**config.mk**
```make
export PLATFORM = asap7
export DESIGN_NAME = mfu_op_sequencer_flat
export DESIGN_NICKNAME = d
export VERILOG_FILES = /design/src/rtl/mfu_pkg.sv /design/src/rtl/mfu_op_sequencer_if.sv /design/src/rtl/mfu_inflight_tracker.sv /design/src/rtl/mfu_op_sequencer.sv /design/src/flat_wrapper.sv
export SDC_FILE = /design/constraint.sdc
export NUM_CORES = 1
export LEC_CHECK = 0
export ABC_AREA = 0
export BUFFER_PORTS_ARGS = -buffer_cell BUFx2_ASAP7_75t_R
export CAP_MARGIN = 20
export CELL_PAD_IN_SITES_DETAIL_PLACEMENT = 1
export CELL_PAD_IN_SITES_GLOBAL_PLACEMENT = 1
export CORE_MARGIN = 0.75
export CORE_UTILIZATION = 45
export CORNER = TC
export CTS_CLUSTER_DIAMETER = 15
export CTS_CLUSTER_SIZE = 40
export DETAILED_ROUTE_END_ITERATION = 8
export GPL_ROUTABILITY_DRIVEN = 1
export PLACE_DENSITY_LB_ADDON = 0.1
export SLEW_MARGIN = 5
export SYNTH_ARGS = -nofsm -noshare
export SYNTH_HDL_FRONTEND = slang
export SYNTH_SLANG_ARGS = --single-unit
```
**constraint.sdc**
```tcl
# times in ps, capacitances in fF
create_clock -name clk -period 555 [get_ports clk]
set_input_delay 138.75 -clock clk [delete_from_list [all_inputs] [get_ports clk]]
set_output_delay 138.75 -clock clk [all_outputs]
set_load 1 [all_outputs]
```
**src/rtl/mfu_pkg.sv**
```systemverilog
// rtl/mfu_pkg.sv - shared encodings and defaults for the MFU op sequencer
package mfu_pkg;
    localparam int VRF_AWIDTH_DEF   = 10;
    localparam int LEN_WIDTH_DEF    = 8;
    localparam int MAX_INFLIGHT_DEF = 4;

    typedef enum logic [1:0] {
        OP_ACTIVATION = 2'b00,
        OP_ELT_ADD    = 2'b01,
        OP_ELT_MUL    = 2'b10,
        OP_BYPASS     = 2'b11
    } mfu_op_e;

    typedef enum logic [1:0] {
        ST_IDLE,
        ST_ISSUE,
        ST_DRAIN,
        ST_DONE
    } seq_state_e;
endpackage

```
**src/rtl/mfu_op_sequencer_if.sv**
```systemverilog
// rtl/mfu_op_sequencer_if.sv - instruction handshake between decoder and sequencer
interface mfu_op_sequencer_if
    import mfu_pkg::*;
#(
    parameter int VRF_AWIDTH = VRF_AWIDTH_DEF,
    parameter int LEN_WIDTH  = LEN_WIDTH_DEF
);
    logic                  instr_valid;
    logic                  instr_ready;
    logic [1:0]            instr_op;
    logic                  instr_act;
    logic [VRF_AWIDTH-1:0] instr_rd_base;
    logic [VRF_AWIDTH-1:0] instr_wr_base;
    logic [LEN_WIDTH-1:0]  instr_len;

    modport master (
        output instr_valid, instr_op, instr_act, instr_rd_base, instr_wr_base, instr_len,
        input  instr_ready
    );

    modport slave (
        input  instr_valid, instr_op, instr_act, instr_rd_base, instr_wr_base, instr_len,
        output instr_ready
    );
endinterface

```
**src/rtl/mfu_inflight_tracker.sv**
```systemverilog
// rtl/mfu_inflight_tracker.sv - in-flight element counter with full flag and spurious-result detect
module mfu_inflight_tracker
    import mfu_pkg::*;
#(
    parameter int MAX_INFLIGHT = MAX_INFLIGHT_DEF
) (
    input  logic                                clk,
    input  logic                                resetn,
    input  logic                                clear,
    input  logic                                issue,
    input  logic                                result,
    output logic [$clog2(MAX_INFLIGHT+1)-1:0]   count,
    output logic                                full,
    output logic                                retire,
    output logic                                err_spurious
);
    localparam int IW = $clog2(MAX_INFLIGHT + 1);

    assign full   = (count == IW'(MAX_INFLIGHT));
    assign retire = result && (count != '0);

    always_ff @(posedge clk) begin
        if (!resetn) begin
            count        <= '0;
            err_spurious <= 1'b0;
        end else begin
            // a result with nothing outstanding is flagged but never moves the count
            if (result && (count == '0))
                err_spurious <= 1'b1;
            if (clear)
                count <= '0;
            else if (issue && !retire)
                count <= count + IW'(1);
            else if (!issue && retire)
                count <= count - IW'(1);
        end
    end
endmodule

```
**src/rtl/mfu_op_sequencer.sv**
```systemverilog
// rtl/mfu_op_sequencer.sv - issues one vector instruction element-by-element to an MFU and tracks write-back
module mfu_op_sequencer
    import mfu_pkg::*;
#(
    parameter int VRF_AWIDTH   = VRF_AWIDTH_DEF,
    parameter int LEN_WIDTH    = LEN_WIDTH_DEF,
    parameter int MAX_INFLIGHT = MAX_INFLIGHT_DEF
) (
    input  logic                  clk,
    input  logic                  resetn,
    mfu_op_sequencer_if.slave     instr,
    input  logic                  issue_stall,
    output logic [1:0]            mfu_operation,
    output logic                  mfu_activation_type,
    output logic                  mfu_in_data_available,
    output logic                  mfu_vrf_read_enable,
    output logic [VRF_AWIDTH-1:0] mfu_vrf_addr_read,
    input  logic                  mfu_out_data_available,
    output logic                  wb_valid,
    output logic [VRF_AWIDTH-1:0] wb_addr,
    output logic                  busy,
    output logic                  done,
    output logic                  err_spurious
);
    localparam int IW = $clog2(MAX_INFLIGHT + 1);

    seq_state_e            state, state_nx;
    mfu_op_e               op_q;
    logic                  act_q;
    logic [VRF_AWIDTH-1:0] rd_base_q, wr_base_q;
    logic [LEN_WIDTH-1:0]  len_q, issued, retired;
    logic                  accept, issue, full, retire;
    logic [IW-1:0]         inflight;

    assign accept = instr.instr_valid && instr.instr_ready;

    always_comb begin
        state_nx          = state;
        instr.instr_ready = 1'b0;
        issue             = 1'b0;
        case (state)
            ST_IDLE: begin
                instr.instr_ready = 1'b1;
                if (instr.instr_valid)
                    state_nx = (instr.instr_len == '0) ? ST_DONE : ST_ISSUE;
            end
            ST_ISSUE: begin
                issue = !issue_stall && !full;
                if (issue && (issued == len_q - LEN_WIDTH'(1)))
                    state_nx = ST_DRAIN;
            end
            ST_DRAIN: begin
                if ((retired == len_q) && (inflight == '0))
                    state_nx = ST_DONE;
            end
            ST_DONE:  state_nx = ST_IDLE;
            default:  state_nx = ST_IDLE;
        endcase
    end

    assign mfu_in_data_available = issue;
    assign mfu_vrf_read_enable   = issue;
    assign mfu_vrf_addr_read     = rd_base_q + VRF_AWIDTH'(issued);
    assign mfu_operation         = op_q;
    assign mfu_activation_type   = act_q;
    assign busy                  = (state != ST_IDLE);
    assign done                  = (state == ST_DONE);

    always_ff @(posedge clk) begin
        if (!resetn) begin
            state     <= ST_IDLE;
            op_q      <= OP_ACTIVATION;
            act_q     <= 1'b0;
            rd_base_q <= '0;
            wr_base_q <= '0;
            len_q     <= '0;
            issued    <= '0;
            retired   <= '0;
            wb_valid  <= 1'b0;
            wb_addr   <= '0;
        end else begin
            state    <= state_nx;
            wb_valid <= retire;
            if (accept) begin
                op_q      <= mfu_op_e'(instr.instr_op);
                act_q     <= instr.instr_act;
                rd_base_q <= instr.instr_rd_base;
                wr_base_q <= instr.instr_wr_base;
                len_q     <= instr.instr_len;
                issued    <= '0;
                retired   <= '0;
            end else begin
                if (issue)
                    issued <= issued + LEN_WIDTH'(1);
                if (retire)
                    retired <= retired + LEN_WIDTH'(1);
            end
            // results come back in issue order, so the retire count is the element index
            if (retire)
                wb_addr <= wr_base_q + VRF_AWIDTH'(retired);
        end
    end

    mfu_inflight_tracker #(
        .MAX_INFLIGHT (MAX_INFLIGHT)
    ) u_trk (
        .clk          (clk),
        .resetn       (resetn),
        .clear        (accept),
        .issue        (issue),
        .result       (mfu_out_data_available),
        .count        (inflight),
        .full         (full),
        .retire       (retire),
        .err_spurious (err_spurious)
    );
endmodule
```
**src/flat_wrapper.sv**
```systemverilog
// flat-port wrapper written by rule: the top's interface ports become plain ports
module mfu_op_sequencer_flat import mfu_pkg::*;
#(
    parameter int VRF_AWIDTH   = VRF_AWIDTH_DEF,
    parameter int LEN_WIDTH    = LEN_WIDTH_DEF,
    parameter int MAX_INFLIGHT = MAX_INFLIGHT_DEF
)
  (clk, resetn, issue_stall, mfu_operation, mfu_activation_type, mfu_in_data_available, mfu_vrf_read_enable, mfu_vrf_addr_read, mfu_out_data_available, wb_valid, wb_addr, busy, done, err_spurious, instr_instr_valid, instr_instr_op, instr_instr_act, instr_instr_rd_base, instr_instr_wr_base, instr_instr_len, instr_instr_ready);
  mfu_op_sequencer_if #(.VRF_AWIDTH(VRF_AWIDTH), .LEN_WIDTH(LEN_WIDTH)) instr_i ();
  input  logic clk;
  input  logic resetn;
  input  logic issue_stall;
  output logic [1:0] mfu_operation;
  output logic mfu_activation_type;
  output logic mfu_in_data_available;
  output logic mfu_vrf_read_enable;
  output logic [VRF_AWIDTH-1:0] mfu_vrf_addr_read;
  input  logic mfu_out_data_available;
  output logic wb_valid;
  output logic [VRF_AWIDTH-1:0] wb_addr;
  output logic busy;
  output logic done;
  output logic err_spurious;
  input wire logic [$bits(instr_i.instr_valid)-1:0] instr_instr_valid;
  input wire logic [$bits(instr_i.instr_op)-1:0] instr_instr_op;
  input wire logic [$bits(instr_i.instr_act)-1:0] instr_instr_act;
  input wire logic [$bits(instr_i.instr_rd_base)-1:0] instr_instr_rd_base;
  input wire logic [$bits(instr_i.instr_wr_base)-1:0] instr_instr_wr_base;
  input wire logic [$bits(instr_i.instr_len)-1:0] instr_instr_len;
  output wire logic [$bits(instr_i.instr_ready)-1:0] instr_instr_ready;
  assign instr_i.instr_valid = instr_instr_valid;
  assign instr_i.instr_op = instr_instr_op;
  assign instr_i.instr_act = instr_instr_act;
  assign instr_i.instr_rd_base = instr_instr_rd_base;
  assign instr_i.instr_wr_base = instr_instr_wr_base;
  assign instr_i.instr_len = instr_instr_len;
  assign instr_instr_ready = instr_i.instr_ready;
  mfu_op_sequencer #(.VRF_AWIDTH(VRF_AWIDTH), .LEN_WIDTH(LEN_WIDTH), .MAX_INFLIGHT(MAX_INFLIGHT)) u_core (.clk(clk), .resetn(resetn), .instr(instr_i), .issue_stall(issue_stall), .mfu_operation(mfu_operation), .mfu_activation_type(mfu_activation_type), .mfu_in_data_available(mfu_in_data_available), .mfu_vrf_read_enable(mfu_vrf_read_enable), .mfu_vrf_addr_read(mfu_vrf_addr_read), .mfu_out_data_available(mfu_out_data_available), .wb_valid(wb_valid), .wb_addr(wb_addr), .busy(busy), .done(done), .err_spurious(err_spurious));
endmodule
```
### After elaboration in Yosys (flattened, before gate mapping)

Cells that the tools add are included.

* output and inout bits: 30
* bits in registers: 64
* input bits: 36

* reductions and logical operators: 20
* add/subtract/negate cells: 7
* mux-type cells: 9
* bitwise operators: 1
* eq/ne operators: 9

Operator list (number)
* 10-bit by 8-bit adder with 10-bit output: 2
* 8-bit by 1-bit adder with 8-bit output (second input constant): 2
* 8-bit == test: 2
* 1-bit logical AND: 8
* 8-bit zero test: 1
* 2-bit two-way mux: 4
* 2-bit case mux with 4 select lines: 1
* 8-bit by 1-bit subtractor with 8-bit output (second input constant): 1
* 3-bit two-way mux: 2
* 2-bit == test (second input constant): 2
* 1-bit zero test: 4
* 2-bit by 1-bit != test with 1-bit output (second input constant): 2
* 2-bit nonzero test: 2
* 3-bit by 1-bit adder with 3-bit output (second input constant): 1
* 3-bit == test (second input constant): 1
* 3-bit zero test: 1
* 3-bit AND reduction: 1
* 3-bit nonzero test: 1
* 3-bit by 1-bit subtractor with 3-bit output (second input constant): 1
* 2-bit by 1-bit == test with 1-bit output (second input constant): 1
* 2-bit zero test: 1
* 1-bit two-way mux: 2
* 2-bit != test (second input constant): 1
* 2-bit OR reduction: 1
* 1-bit inverter: 1

### Longest topological paths before layout

Gate-level depths: netlist (run 1).

* depth after elaboration: 8
* gate-level depth with buffers: 14

### Hierarchy

Synthesis (run 1) repeated with hierarchy kept, for this count alone.

* cell total of the unflattened synthesis: 393
* area, all modules: 52.532 um^2

By module, submodules not included
* mfu_op_sequencer: cells an instance 362, instances 1, area an instance 48.770 um^2
* mfu_inflight_tracker: cells an instance 31, instances 1, area an instance 3.762 um^2

### Worst setup path after synthesis (run 1)

No wires, ideal clock.

* path type: flip-flop to output port
* start point: reg u_core.issued[0]
* end point: out mfu_vrf_addr_read[9]
* slack: 54.4 ps
* arrival: 361.8 ps
* stages on the path, launching flop included: 14
* cell sequence: DFFHQNx1 > BUFx2 > NOR2x1 > FAx1 > INVx1 > FAx1 > MAJx2 > MAJx2 > MAJx2 > MAJx2 > INVx1 > FAx1 > NOR2x1 > XNOR2x2

* word-level cells in the longest chain between the ends: 1

Ends and longest elaborated chain
* start: declaration: line mfu_op_sequencer.sv:31 `logic [LEN_WIDTH-1:0] len_q, issued, retired;`
* start signal: assignment: line mfu_op_sequencer.sv:94 `issued <= issued + LEN_WIDTH'(1);`
* 10-bit by 8-bit adder with 10-bit output: line mfu_op_sequencer.sv:63 `assign mfu_vrf_addr_read = rd_base_q + VRF_AWIDTH'(issued);`
* end: declaration: line flat_wrapper.sv:17 `output logic [VRF_AWIDTH-1:0] mfu_vrf_addr_read;`

Every way passes these cells.

### Worst setup path after layout (run 1)

* start point: reg u_core.rd_base_q[0]
* end point: out mfu_vrf_addr_read[9]

* word-level cells in the longest chain between the ends: 1

Ends and longest elaborated chain
* start: declaration: line mfu_op_sequencer.sv:30 `logic [VRF_AWIDTH-1:0] rd_base_q, wr_base_q;`
* start signal: assignment: line mfu_op_sequencer.sv:87 `rd_base_q <= instr.instr_rd_base;`
* 10-bit by 8-bit adder with 10-bit output: line mfu_op_sequencer.sv:63

Every way passes these cells.

==> results.cfg, run 1 <==
[worst_setup_path]
path_class = register to output pin
rrSetupSlack_ps = 115
cp-start-kind = register
crit_family = adder cells
arrival_ps = 436
cp.required_ps = 416
cp_num_buf_inv = 3
r2r-end = u_core.wb_addr[8]
crit-reg2reg-launch = u_core.retired[0]
crit_chain = NOR2x1 > FAx1 > INVx1 > FAx1 > MAJx2 > MAJx2 > MAJx2 > MAJx2 > INVx2 > FAx1 > NOR2x1 > XNOR2x2 > BUFx3
cp_max_fo = 2
end_kind = output pin
slowest_delay_ps = 61
cpMaxStageDelayCell = DFFHQNx1
crit_cells = 13
rr_worst_depth = 13
cp_common_cell = MAJx2

[routing]
dr.pass1.iters = 3
ant_nets = 0
vias = 3411
drc = 0
drt_iter0_drc = 50
routed_wl_um = 968
post_drt_wl_per_cell_um = 1.87
viasPerCell = 6.58

[clock_tree]
clk_latency_ps = 64
holdBufCountCts = 0
clk_path_buf_depth = 2
htree_levels = 3
cts_tree = built
path_clk_slew_ps = 30
clockRootBuffer = BUFx2
numCtsBuffers = 9
clock_sinks = 64

[synthesis]
syn_inst = 379
ys_ff_latch = 64
seq_area_frac_synth = 0.367
synthFlopType = DFFHQNx1
syn-cell-area_um2 = 50.9
ys_types = 30
ys_warn_count = 1
synth.avg_cell_area_um2 = 0.134
synthArstFlopShare = 0
syn-num-nets = 424

[place]
gp_congestion = 0.531
port_buffers = 65
post-dp-hpwl_um = 715
dpl_cell_area_um2 = 56.4

[final_layout]
final_common_cell = BUFx2
finish.utilization = 0.520
layout_common_cells = BUFx2 (74), DFFHQNx1 (64), INVx1 (49)
layout-drive-gt1-share = 0.466
final_area_um2 = 58.0
nets = 482
diodes = 0
area_growth_pct = 13.9

[grt]
grt_pass1_vias = 3443
grt_overflow = 0
grt_pass1_wl_um = 1580
grt_max_degree = 49
track_usage = 0.0836

[min_path]
hold_path.class = register to register
hold_depth = 2
hold_end = u_core.retired[2]
hp-start = u_core.retired[2]

[die]
die_w_um = 12.1
initial_core_util = 0.456
num_rows = 39
die_h_um = 12.1
die_area_um2 = 147
core-area_um2 = 111
io_pins = 66

[pwr]
vdd_drop_max_uv = 2050
total_power_uw = 373
p_per_area_nw_per_um2 = 6440
leakagePower_uw = 0.0510

[timing]
whs_ps = 75.0
finalMaxSlewViolations = 0
finalCritPeriodShare = 1.04
setup_violations = 3
worst_slew_pin_slew_ps = 153
worst_clock_skew_ps = 5.69
setup_slack_ps = -19.5
final_hold_viol_count = 0
slew_headroom = 0.522
final.min_clock_period_ps = 575
rsz0062_at_grt = true
fmax_mhz = 1740

[run_status]
status = finished, violations left
violations = setup timing

[run]
max_cap_viol_count = 0
how the worst max path moves through the flow:
stage / start / end / slack (ps)
2_1_floorplan: u_core.issued[0] / mfu_vrf_addr_read[9] / 54
4_1_cts: u_core.issued[0] / mfu_vrf_addr_read[9] / -24
5_1_grt: u_core.rd_base_q[0] / mfu_vrf_addr_read[9] / -42
6_report: u_core.rd_base_q[0] / mfu_vrf_addr_read[9] / -20
3_5_place_dp: u_core.rd_base_q[0] / mfu_vrf_addr_read[9] / 35
3_3_place_gp: u_core.rd_base_q[0] / mfu_vrf_addr_read[9] / 39
power breakdown:
group          total (uW)  leakage [uW]  switching, uW  internal [uW]
Clock                77.7       0.00126           45.5           32.2
Sequential            176        0.0143           14.2            162
Combinational         120        0.0355           53.9           65.6
sequential cells by signal, indices dropped and copies added (netlist names):
name                        count
u_core.issued                   8
u_core.len_q                    8
u_core.mfu_activation_type      1
u_core.mfu_operation            2
u_core.rd_base_q               10
u_core.retired                  8
u_core.state                    2
u_core.u_trk.count              3
u_core.u_trk.err_spurious       1
u_core.wb_addr                 10
u_core.wb_valid                 1
u_core.wr_base_q               10
synthesized netlist by cell type (all sizes together) (10+ instances only):
library cell / count / area [um^2]
INV: 50 / 2.19
MAJ: 12 / 1.57
BUF: 24 / 1.76
DFFHQN: 64 / 18.7
OR3: 10 / 0.875
AND2: 15 / 1.37
NAND2: 36 / 3.15
XNOR2: 27 / 4.36
OA211: 45 / 5.25
AND3: 17 / 1.49
XOR2: 16 / 2.57
AO21: 19 / 1.68
worst register-to-register path: stages (launching register included):
cell	delay, ps
DFFHQNx1	80
NOR2x1	27
FAx1	25
INVx1	18
FAx1	33
MAJx2	32
MAJx2	27
MAJx2	26
MAJx2	23
INVx1	11
FAx1	36
XOR2x2	36
OR3x1	30
OA211x2	35
stage by stage:
step | instances | worst slack (ps) | TNS [ps]
final | 518 | -19.5 | -25.7
after detailed placement | 501 | 34.9 | 0
after global routing | 518 | -42.2 | -94.5
after global placement | 501 | 39.2 | 0
after floorplan | 379 | 54.4 | 0
after CTS | 518 | -23.8 | -38.6
logic make-up (layout without fill, tap and decap cells):
family          after synthesis  in the layout  share of synthesized area
fa+ha+maj                    21             21                     0.0671
compound gates               76             76                      0.166
flops                        64             64                      0.367
xor+xnor                     43             43                      0.136
buf+inv                      74            135                     0.0777
simple gates                101            101                      0.187
cell type report:
type	instances	area (um^2)
Fill cell	767	53.5
Multi-Input combinational cell	241	28.3
Sequential cell	64	18.7
Timing Repair Buffer	71	5.37
Tap cell	78	2.27
Inverter	50	2.20
Clock buffer	14	1.20
repair_timing:
action	4_1_cts	5_1_grt
pin swaps	1	0
resized for setup	4	0
setup buffers	3	0
endpoints found under the setup margin	3	3
endpoints found under the hold margin	0	0
per-layer routing:
metal / GRT usage / wire (um) / part of all wire
M5: 0.0379 / 45 / 0.046
M3: 0.154 / 435 / 0.45
M2: 0.197 / 441 / 0.46
M7: 0 / 0 / 0
M6: 0 / 0 / 0
M4: 0.0234 / 45 / 0.046
Power figures use the tool's default switching activity.
==> run 2, diff against run 1 <==
Settings changed: CORE_UTILIZATION 45 to 49.
Clock period 555 ps to 720 ps, I/O delays scaled along.
==> run 2 against run 1 <==
  * The flow now finishes without violations
  * First-iteration DRC count up 40%
  * Die area fell by 7.2%
  * Flip-flop and latch count stayed put
  * Cell count is 1.2% lower
  * Count of clock-buffer cells in the layout grew 1
  * Wire length shrank 1.9%
  * Combinational power shrank 24%
  * Clock power shrank 8.0%
  * Design area fell by 0.38%
  * Worst setup slack improved by 91 ps
  * Register-to-register slack gained 160 ps
  * Core utilization grew 4.9 points
  * Critical path type unchanged
  * Critical endpoint unchanged
  * Largest cell class unchanged
==> results.cfg, run 2 (synthesized netlist as in run 1, its figures left out) <==
[worst_setup_path]
arrival_ps = 469
cpMaxStageDelayCell = DFFHQNx1
cp_max_fo = 7
cp-start-kind = register
crit_chain = NOR2x1 > FAx1 > INVx1 > FAx1 > MAJx2 > MAJx2 > MAJx2 > MAJx2 > INVx1 > FAx1 > NOR2x1 > XNOR2x2 > BUFx2
cp.required_ps = 540
path_class = register to output pin
cp_common_cell = MAJx2
end_kind = output pin
slowest_delay_ps = 82

[final_layout]
multi_input_area_um2 = 28.3
reg.largest.list = u_core.rd_base_q x10, u_core.wb_addr x10, u_core.wr_base_q x10
layout_common_cells = BUFx2 (77), DFFHQNx1 (64), INVx1 (50)
seq_area_um2 = 18.7
fillers = 731
area_growth_pct = 13.5
nets = 478
final_common_cell = BUFx2
layout-drive-gt1-share = 0.461
diodes = 0

[place]
port_buffers = 65
post-dp-hpwl_um = 714
place_ws_ps = 141
gp_congestion = 0.538

[clock_tree]
numCtsBuffers = 9
htree_levels = 3
path_clk_slew_ps = 33
clockRootBuffer = BUFx2
cts_resized = 0
clock_sinks = 64
cts_setup_buffers = 0
clk_path_buf_depth = 2
cts_tree = built
clk_latency_ps = 63
holdBufCountCts = 0

[routing]
drc = 0
vias = 3352
dr.pass1.iters = 3
post_drt_wl_per_cell_um = 1.86
drt_iter0_drc = 70
viasPerCell = 6.55
routed_wl_um = 950
ant_nets = 0

[die]
io_pins = 66
die_w_um = 11.7
die_h_um = 11.7
die_area_um2 = 137
num_rows = 37
initial_core_util = 0.502
core-area_um2 = 101

[timing]
fmax_mhz = 1540
worst_clock_skew_ps = 5.34
tns_ps = 0
rsz0062_at_grt = false
finalCritPeriodShare = 0.901
setup_violations = 0
final_hold_viol_count = 0
worst_slew_pin_slew_ps = 142
finalMaxSlewViolations = 0
final.min_clock_period_ps = 649
setup_slack_ps = 71.2
whs_ps = 75.4
slew_headroom = 0.555

[grt]
track_usage = 0.0887
grt_max_degree = 49
grt_pass1_vias = 3324
grt_overflow = 0
grt_pass1_wl_um = 1560

[run_status]
status = completed

[pwr]
vdd_drop_max_uv = 1560
p_per_area_nw_per_um2 = 5180
total_power_uw = 299
leakagePower_uw = 0.0505

[run]
max_cap_viol_count = 0

[min_path]
hold_path.class = register to register
## run 2: cell types whose count changed in the layout (fill, tap and decap cells not counted)
cell and change:
BUFx3 -6, BUFx2 +3, BUFx10 +2, BUFx4f -1, BUFx6f -1, INVx1 +1, INVx2 -1, INVx3 +1
## run 2: power by group
group / leakage, uW / switching [uW] / internal [uW]
Combinational: 0.0343 / 41.4 / 49.9
Clock: 0.00182 / 37.1 / 34.4
Sequential: 0.0143 / 11.4 / 125
Total: 0.0505 / 89.9 / 209
## run 2: layout make-up
class,count,area share
multi-input combinational,241,0.489
inverter,50,0.0379
tap,74,0.0374
timing repair buffer,67,0.0851
clock inverter,1,0.00126
sequential,64,0.323
clock buffer,15,0.0258
## run 2: metrics by stage
step                instance area, um^2  std cells  utilization
finish                             57.7        512        0.569
global route                       57.7        512        0.569
CTS                                57.7        512        0.569
detailed placement                 56.2        496        0.554
global placement                   56.2        496        0.554
floorplan                          50.9        379            -
## run 2: routing by layer
metal  routed length (um)  GRT usage  part of all wire  vias to the layer above
M1                      -          -                 -                     1346
M2                    417      0.218              0.44                     1814
M3                    432      0.160              0.45                      142
M4                     66     0.0309             0.069                       50
M5                     33     0.0281             0.035                        0
M6                      0          0                 0                        0
M7                      0          0                 0                        -
## run 2: path summary, 6_finish.rpt
check / from / end / slack (ps) / depth (start not counted)
max: u_core.issued[0] / mfu_vrf_addr_read[9] / 71 / 13
min: u_core.retired[2] / u_core.retired[2] / 75 / 2
max reg2reg: u_core.retired[0] / u_core.wb_addr[8] / 278 / 13
min reg2reg: u_core.retired[2] / u_core.retired[2] / 75 / 2
## run 2: critical path: cells and delay by family (launching register included)
family	cells	cell delay, ps
adder cells (fa/ha/maj)	7	199
flip-flops	1	82
buffers and inverters	3	47
AND/OR/NAND/NOR	2	47
XOR/XNOR	1	31
==> run 3, diff against run 2 <==
Settings changed: CORE_UTILIZATION 49 to 50, CTS_BUF_LIST from default to BUFx4_ASAP7_75t_R, SYNTH_HIERARCHICAL from default to 1, SYNTH_MINIMUM_KEEP_SIZE from default to 0.
==> run 3 against run 2 <==
  * Die area is 1.1% higher
  * Maximum frequency is 0.46% higher
  * Critical path depth stayed put
  * Clock skew is 1.1 ps lower
  * Total power is 15% lower
  * Largest power group unchanged
  * Synthesized area is 3.3% higher
  * Non-clock buffer count is 1 lower
  * Largest cell class unchanged
  * Clock power is 12% lower
==> results.cfg, run 3 <==
[run_status]
status = completed

[synthesis]
synthArstFlopShare = 0
syn-cell-area_um2 = 52.5
ys_types = 39
synth.avg_cell_area_um2 = 0.134
syn_inst = 393
synthTopCellsByArea = DFFHQNx1 (36%), OA211x2 (8.9%), XNOR2x2 (7.0%)
seq_area_frac_synth = 0.355
ys_warn_count = 34
syn-num-nets = 436
synthFlopType = DFFHQNx1
yosysMostFrequentCell = DFFHQNx1
yosysTopAreaCellShare = 0.355
synthTopCellsByCount = DFFHQNx1 (64), INVx1 (49), OA211x2 (40)
ys_ff_latch = 64
synth_top_cell_by_area = DFFHQNx1

[routing]
drc = 0
m4_length_um = 60
viasPerCell = 6.94
routed_wl_um = 1010
drt_iter0_drc = 57
m3_wirelength_um = 464
ant_nets = 0
post_drt_wl_per_cell_um = 1.95
vias = 3607
wl_m2_um = 445
dr.pass1.iters = 3
top_layer = M5

[die]
core-area_um2 = 102
io_pins = 66
die_w_um = 11.8
die_h_um = 11.8
die_area_um2 = 138
initial_core_util = 0.515
num_rows = 37

[final_layout]
final_common_cell = BUFx2
final_cell_count_no_fill = 520
finish.utilization = 0.576
layout-drive-gt1-share = 0.462
layout_common_cells = BUFx2 (65), DFFHQNx1 (64), INVx1 (49)
nets = 485
area_growth_pct = 11.7
diodes = 0
reg.largest.list = u_core/rd_base_q x10, u_core/wb_addr x10, u_core/wr_base_q x10
final_area_um2 = 58.7

[worst_setup_path]
cp_max_fo = 5
crit_chain = INVx1 > FAx1 > INVx1 > FAx1 > MAJx2 > MAJx2 > MAJx2 > MAJx2 > INVx1 > FAx1 > NOR2x1 > XNOR2x2 > BUFx2
cp_num_buf_inv = 4
cp.required_ps = 540
path_class = register to output pin
end_kind = output pin
arrival_ps = 466
slowest_delay_ps = 70
crit_cells = 13
cp_common_cell = MAJx2
cp-start-kind = register
rr_worst_depth = 8
cpMaxStageDelayCell = DFFHQNx1
crit_family = adder cells

[clock_tree]
holdBufCountCts = 0
clockRootBuffer = BUFx4
cts_setup_buffers = 0
cts_resized = 0
clk_path_buf_depth = 2
htree_levels = 3
path_clk_slew_ps = 21
clock_sinks = 64
numCtsBuffers = 9
cts_tree = built
clk_latency_ps = 62

[place]
post-dp-hpwl_um = 740
gp_congestion = 0.540
place_ws_ps = 139
place_inst = 505
port_buffers = 65
dpl_cell_area_um2 = 57.4

[grt]
grt_pass1_vias = 3496
track_usage = 0.0926
grt_max_degree = 54
grt_pass1_wl_um = 1640
grt_overflow = 0

[pwr]
p_clk_frac = 0.247
vdd_drop_max_uv = 1440
p_comb_frac = 0.254
leakagePower_uw = 0.0518
intPower_uw = 178
p_per_area_nw_per_um2 = 4330
p_sw_uw = 76.3
swShare = 0.300
p_seq_frac = 0.499

[timing]
setup_slack_ps = 74.1
fmax_mhz = 1550
final.min_clock_period_ps = 646
worst_clock_skew_ps = 4.19
finalMaxSlewViolations = 0
slew_headroom = 0.481
rsz0062_at_grt = false
worst_slew_pin_slew_ps = 166
tns_ps = 0
final_hold_viol_count = 0
finalCritPeriodShare = 0.897
setup_violations = 0

[min_path]
hold_depth = 2
hold_path.class = register to register

[run]
max_cap_viol_count = 0
run 3: cell types whose count changed after synthesis, moves of 4 or more:
cell,previous run,this run
OA211x2,45,40
AND2x2,14,10
BUFx2,23,27
NAND2x1,36,32
OR4x1,2,6
XOR2x2,16,20
run 3: path summary, 6_finish.rpt:
check	startpoint	end	slack, ps
hold / removal	u_core/wb_addr[0]	u_core/wb_addr[0]	76
setup reg to reg	u_core/u_trk/count[1]	u_core/retired[7]	291
hold reg to reg	u_core/wb_addr[0]	u_core/wb_addr[0]	76
setup / recovery	u_core/issued[1]	mfu_vrf_addr_read[9]	74
run 3: power groups by stage:
stage	combinational, uW	sequential (uW)	clock [uW]
CTS	64.9	127	63.3
finish	64.5	127	62.7
global route	67.9	128	67.1
floorplan	55.8	128	0
global placement	64.1	131	0
detailed placement	64.6	131	0
run 3: routing by layer:
layer  vias to the layer above  track usage
M1                        1406            -
M2                        1990        0.222
M3                         157        0.176
M4                          54       0.0216
M5                           0       0.0355
M6                           0            0
M7                           -            0
run 3: logic make-up after synthesis:
| family | after synthesis | share of synthesized area |
|---|---|---|
| and+or+nand+nor | 105 | 0.190 |
| adders and majority gates | 17 | 0.0522 |
| xor gates and xnor gates | 45 | 0.138 |
| DFF | 64 | 0.355 |
| buffers and inverters | 82 | 0.0871 |
| AOI/OAI and AO/OA | 80 | 0.177 |
run 3: final cells by class:
type,count,area [um^2]
clock buffers,9,0.919
clock inverters,6,0.365
fillers,741,43.3
inverters,54,2.46
multi-input cells,247,29.3
flip-flops and latches,64,18.7
well taps,74,2.16
repair buffers,66,4.83
run 3: tightest hold or removal path, cell delays in order (launching register included):
cell and delay (ps):
DFFHQNx1 50, INVx1 10, OA211x2 30
run 3: stage by stage:
stage / power [uW] / hold slack (ps)
floorplan: 184 / 74.6
global placement: 195 / 75.6
detailed placement: 196 / 75.7
CTS: 255 / 76.2
global route: 263 / 78.1
finish: 254 / 76.0
